File: config.mk
export PLATFORM = asap7
export DESIGN_NAME = obi_wb_bridge
export DESIGN_NICKNAME = d
export VERILOG_FILES = /design/src/rtl/obi_wb_pkg.sv /design/src/rtl/obi_wb_bridge.sv
export SDC_FILE = /design/constraint.sdc
export NUM_CORES = 1
export LEC_CHECK = 0
export ABC_CLOCK_PERIOD_IN_PS = 390
export BUFFER_PORTS_ARGS = -buffer_cell BUFx3_ASAP7_75t_R
export CORE_MARGIN = 1
export CORE_UTILIZATION = 25
export CORNER = BC
export DETAILED_ROUTE_END_ITERATION = 7
export HOLD_SLACK_MARGIN = 6.0
export MAX_ROUTING_LAYER = M5
export PLACE_DENSITY = 0.48
export SLEW_MARGIN = 20
export SYNTH_ARGS = -nofsm -noshare
export SYNTH_HDL_FRONTEND = slang
export SYNTH_SLANG_ARGS = --single-unit
File: constraint.sdc
# times in ps, capacitances in fF
create_clock -name clk_i -period 390 [get_ports clk_i]
set_input_delay 19.5 -clock clk_i [delete_from_list [all_inputs] [get_ports clk_i]]
set_output_delay 19.5 -clock clk_i [all_outputs]
set_load 3 [all_outputs]
File: src/rtl/obi_wb_pkg.sv
// Shared types and constants for the OBI-to-Wishbone bridge.
// The FSM state encoding and the captured request record live here.
package obi_wb_pkg;

  localparam int unsigned ObiWbTimeoutDefault = 255;

  typedef enum logic [1:0] {
    IDLE = 2'd0,
    BUS  = 2'd1,
    RESP = 2'd2
  } obi_wb_state_e;

  // One OBI request as captured at grant time; it drives the Wishbone side.
  typedef struct packed {
    logic [31:0] addr;
    logic        we;
    logic [3:0]  be;
    logic [31:0] wdata;
  } obi_wb_req_t;

endpackage : obi_wb_pkg

File: src/rtl/obi_wb_bridge.sv
// Single-outstanding bridge from the core's OBI req/gnt/rvalid port to a
// Wishbone B4 classic master, with a bus timeout that forces an error response.
module obi_wb_bridge
  import obi_wb_pkg::*;
#(
  parameter int unsigned TimeoutCycles = ObiWbTimeoutDefault,
  parameter int unsigned TimeoutW      = 8
) (
  input  logic        clk_i,
  input  logic        rst_i,
  // OBI side
  input  logic        req_i,
  output logic        gnt_o,
  input  logic [31:0] addr_i,
  input  logic        we_i,
  input  logic [3:0]  be_i,
  input  logic [31:0] wdata_i,
  output logic        rvalid_o,
  output logic [31:0] rdata_o,
  output logic        err_o,
  // Wishbone side
  output logic        wbm_cyc_o,
  output logic        wbm_stb_o,
  output logic        wbm_we_o,
  output logic [3:0]  wbm_sel_o,
  output logic [31:0] wbm_adr_o,
  output logic [31:0] wbm_dat_o,
  input  logic [31:0] wbm_dat_i,
  input  logic        wbm_ack_i,
  input  logic        wbm_err_i,
  output logic        timeout_o
);

  localparam bit                TimeoutEn   = (TimeoutCycles != 0);
  localparam logic [TimeoutW-1:0] TimeoutLast =
    TimeoutEn ? TimeoutW'(TimeoutCycles - 1) : '0;

  obi_wb_state_e       state_q;
  obi_wb_req_t         req_q;
  logic                cyc_q;
  logic [TimeoutW-1:0] cnt_q;
  logic                rvalid_q;
  logic [31:0]         rdata_q;
  logic                err_q;

  logic in_bus;
  logic bus_err;
  logic bus_ack;
  logic bus_timeout;
  logic bus_done;

  // Termination decode; error beats ack, and ack/err beat the timeout.
  always_comb begin
    // NOTE: every signal written here gets a value on every path, so no latch is inferred.
    in_bus      = (state_q == BUS);
    bus_err     = in_bus && wbm_err_i;
    bus_ack     = in_bus && wbm_ack_i && !wbm_err_i;
    bus_timeout = 1'b0;
    if (TimeoutEn) begin
      bus_timeout = in_bus && !wbm_ack_i && !wbm_err_i && (cnt_q == TimeoutLast);
    end
    bus_done    = bus_err || bus_ack || bus_timeout;
  end

  // NOTE: state is updated with non-blocking assignments so every register samples pre-edge values.
  always_ff @(posedge clk_i) begin
    if (rst_i) begin
      state_q  <= IDLE;
      req_q    <= '0;
      cyc_q    <= 1'b0;
      cnt_q    <= '0;
      rvalid_q <= 1'b0;
      rdata_q  <= '0;
      err_q    <= 1'b0;
    end else begin
      case (state_q)
        IDLE: begin
          rvalid_q <= 1'b0;
          if (req_i) begin
            req_q.addr  <= addr_i;
            req_q.we    <= we_i;
            req_q.be    <= be_i;
            req_q.wdata <= wdata_i;
            cnt_q       <= '0;
            cyc_q       <= 1'b1;
            state_q     <= BUS;
          end
        end

        BUS: begin
          cnt_q <= cnt_q + 1'b1;
          if (bus_done) begin
            cyc_q    <= 1'b0;
            rvalid_q <= 1'b1;
            err_q    <= bus_err || bus_timeout;
            // Reads return slave data only on a clean ack; writes and errors return 0.
            rdata_q  <= (bus_ack && !req_q.we) ? wbm_dat_i : 32'h0;
            state_q  <= RESP;
          end
        end

        RESP: begin
          rvalid_q <= 1'b0;
          state_q  <= IDLE;
        end

        default: begin
          cyc_q    <= 1'b0;
          rvalid_q <= 1'b0;
          state_q  <= IDLE;
        end
      endcase
    end
  end

  // Grant is the only combinational request path; it is masked during reset.
  assign gnt_o     = req_i && (state_q == IDLE) && !rst_i;
  assign timeout_o = bus_timeout;

  assign rvalid_o  = rvalid_q;
  assign rdata_o   = rdata_q;
  assign err_o     = err_q;

  assign wbm_cyc_o = cyc_q;
  assign wbm_stb_o = cyc_q;
  assign wbm_we_o  = req_q.we;
  assign wbm_sel_o = req_q.be;
  assign wbm_adr_o = req_q.addr;
  assign wbm_dat_o = req_q.wdata;

endmodule : obi_wb_bridge

==> run metrics <==
P_leak roughly 75 nW; post-route clock period utilization 0.723; Warnings, synthesis 1; Ant. Diodes 0; R2R Setup Slk approximately 110 ps; grt M3 use 0.121; Post-Synthesis Cells between 400 and 500; Seq pwr share 0.332; die area around 330 µm²; WHS between 9 and 10 ps; grt M4 use 0.0443; I/O Buffers approximately 210; Via density 5.65; total gr overflow 0; area of the multi-input gates 23.5 µm²; flip-flop and latch area 33.2 µm²; WS Path Type reg -> reg; M3 Wirelength slightly below 900 µm; worst skew pair latency between 60 and 70 ps; final wirelength between 1500 and 2000 µm; Syn Nets ~600; H-tree Lvls 4; Num CTS Buffers 17; M4 wire len around 250 µm; grt M2 use 0.131; DP HPWL about 1200 µm; worst slew pin tran around 130 ps; Critical Path Slowest Stage Cell OR3x4; crit path max fanout between 50 and 60; worst rel slew slack 0.589; Max Slew Vio Count 0; global-route wire length before repair 2720 µm; Hold Path End rdata_o[28]; setup_tns 0 ps; P&R area growth vs syn 78.4%; Reg clk slew, reported paths around 11 ps; total core area 256 µm²; # nets final about 1100; pre-CTS setup slack about 140 ps; CP Launch Type flop; number of I/O pins 213; hold path cells 5; Reg-to-Reg End wbm_dat_o[21]; std cell rows between 50 and 60; Hold Crit Start wbm_dat_i[28]; clk_skew a little over 3 ps; switching fraction of total power 0.240; Pwr Total between 0.0015 and 0.002 W; number of global-route vias before repair 5785; worst min-delay path class in -> reg; register bit total from synthesis about 110; FF-to-FF Start state_q[1]; CTS tree built; antenna viol nets, final 0; RSZ-0062 raised after global routing false; Int Power 0.00118 W; wl on M2 686 µm; routability cong. approximately 0.6; final hold viol count 0; first-iteration detailed-routing DRC count between 100 and 150; Net Switching approximately 0.00037 W; logic gate share of total power 0.211; gr usage total 0.0833; CP max stage delay ~63 ps; root buffer cell BUFx4; Worst Setup End Kind flop; fin crit period 282 ps; Yosys cell types 30; R2R cell count 6; die width approximately 18 µm; # fillers between 1000 and 1500; Max-Cap Viols 0; status completed; CTS Sinks ~110; crit path DAT ~330 ps; DR DRC count 0; Core Util, Final 0.453; post-cts sizing count 0; Final setup violation count 0; setup ws final between 100 and 150 ps; DRT Pass-1 Iters 4; clock share of power 0.457; via count approximately 6600; Fmax 3540 MHz; clk buf depth 2; Power per Cell Area about 13000 mW/mm²; CP Cell Sequence INVx1, OR3x4, BUFx6f, NAND2x1, OA211x2, BUFx2; fraction of layout cells with a size suffix above 1 0.655; Die Y 18.1 µm; starting density of the core 0.254; sequential fraction of the synthesis area 0.511; Routed WL per cell 1.64 µm; Req. time, crit path 441 ps; mapped cell area 65.1 µm²; Syn Area/Cell around 0.13 µm²; global route hottest layer M2; largest net degree at the start of global routing 64; VDD IR max approximately 4.7 mV
[cell usage in the layout, fill, tap and decap left out]
master    count
OR3x1         9
OR5x1         1
OR2x2         1
AND4x1        2
AO32x2        7
OR3x4         2
OA22x2        1
BUFx10       16
BUFx12        4
BUFx24        5
INVx2         1
NOR2x1        6
OA211x2      71
BUFx4         1
OR2x4         1
AO21x2        1
AND4x2        2
OA21x2        7
NAND2x1      70
OAI21x1       2
BUFx3       213
AOI211x1      1
AND3x1        4
AOI21x1       5
OR4x2         2
DFFHQNx1    114
AO21x1        2
BUFx2       339
INVx5         1
INVx1       116
AO32x1       25
OR4x1         2
BUFx4f        2
BUFx6f        2
INVx6         1
INVx3         3
[cells by family (layout without fill, tap and decap cells)]
family / after synthesis / in the layout / share of synthesized area
compound gates: 122 / 122 / 0.219
buf+inv: 153 / 704 / 0.129
flops: 114 / 114 / 0.511
simple gates: 102 / 102 / 0.141
[power by group through the flow]
stage / clock [W] / combinational (W) / sequential, W
2_1_floorplan: 0 / 0.000157 / 0.000525
3_3_place_gp: 0 / 0.000240 / 0.000528
3_5_place_dp: 0 / 0.000241 / 0.000528
4_1_cts: 0.000716 / 0.000279 / 0.000515
5_1_grt: 0.000732 / 0.000342 / 0.000517
6_report: 0.000709 / 0.000328 / 0.000515
[repair_timing]
action	4_1_cts	5_1_grt
hold buffers	165	174
setup buffers	0	0
endpoints found under the hold margin	111	77
setup endpoints to repair	0	0
[Yosys cell counts (all sizes together)]
master / count / share of area
OR4: 4 / 0.0067
NOR2: 6 / 0.0081
OR5: 1 / 0.0018
INV: 118 / 0.080
BUF: 35 / 0.049
OA22: 1 / 0.0022
AOI21: 5 / 0.0090
OR2: 2 / 0.0031
OA21: 7 / 0.011
AO32: 32 / 0.059
OAI21: 2 / 0.0036
AND4: 4 / 0.0067
AOI211: 1 / 0.0027
AO21: 3 / 0.0043
OA211: 71 / 0.13
OR3: 11 / 0.015
AND3: 4 / 0.0054
NAND2: 70 / 0.094
DFFHQN: 114 / 0.51
[critical path, delay by kind of cell, from the launching register on]
kind | cells | cell delay (ps)
buf+inv | 3 | 83
flops | 1 | 53
compound gates | 1 | 20
simple gates | 2 | 77
[routing by layer]
metal / up-vias / share of wire
M1: 2700 / -
M2: 3324 / 0.36
M3: 420 / 0.47
M4: 109 / 0.13
M5: 0 / 0.043
M6: 0 / 0
M7: - / 0
[final cells by class]
type	count	share of cell area
inverters	118	0.0448
repair buffers	554	0.376
well taps	118	0.0296
flip-flops and latches	114	0.286
clock buffers	28	0.0579
clock inverters	4	0.00314
multi-input cells	224	0.202
[registers in the layout (all words and copies together), names as in the netlist]
register and cells:
err_o 1, rvalid_o 1, state_q 2, cnt_q 8
wbm_cyc_o 1, wbm_we_o 1, wbm_adr_o 32, wbm_dat_o 32
rdata_o 32, wbm_sel_o 4
[per-stage QoR]
stage	cell area, µm²	cells
detailed placement	84.3	789
floorplan	65.1	491
finish	116	1160
CTS	103	986
global placement	84.3	789
global route	116	1160
[worst max-delay path by stage]
stage	slack [ps]	from	endpoint	depth (start not counted)
after detailed placement	137	state_q[1]	wbm_dat_o[29]	5
after floorplan	212	state_q[1]	wbm_dat_o[15]	6
after CTS	121	state_q[1]	gnt_o	4
final	108	state_q[1]	wbm_dat_o[21]	6
after global placement	142	state_q[1]	wbm_adr_o[9]	5
after global routing	100	state_q[1]	wbm_dat_o[21]	6
Power figures use the tool's default switching activity.
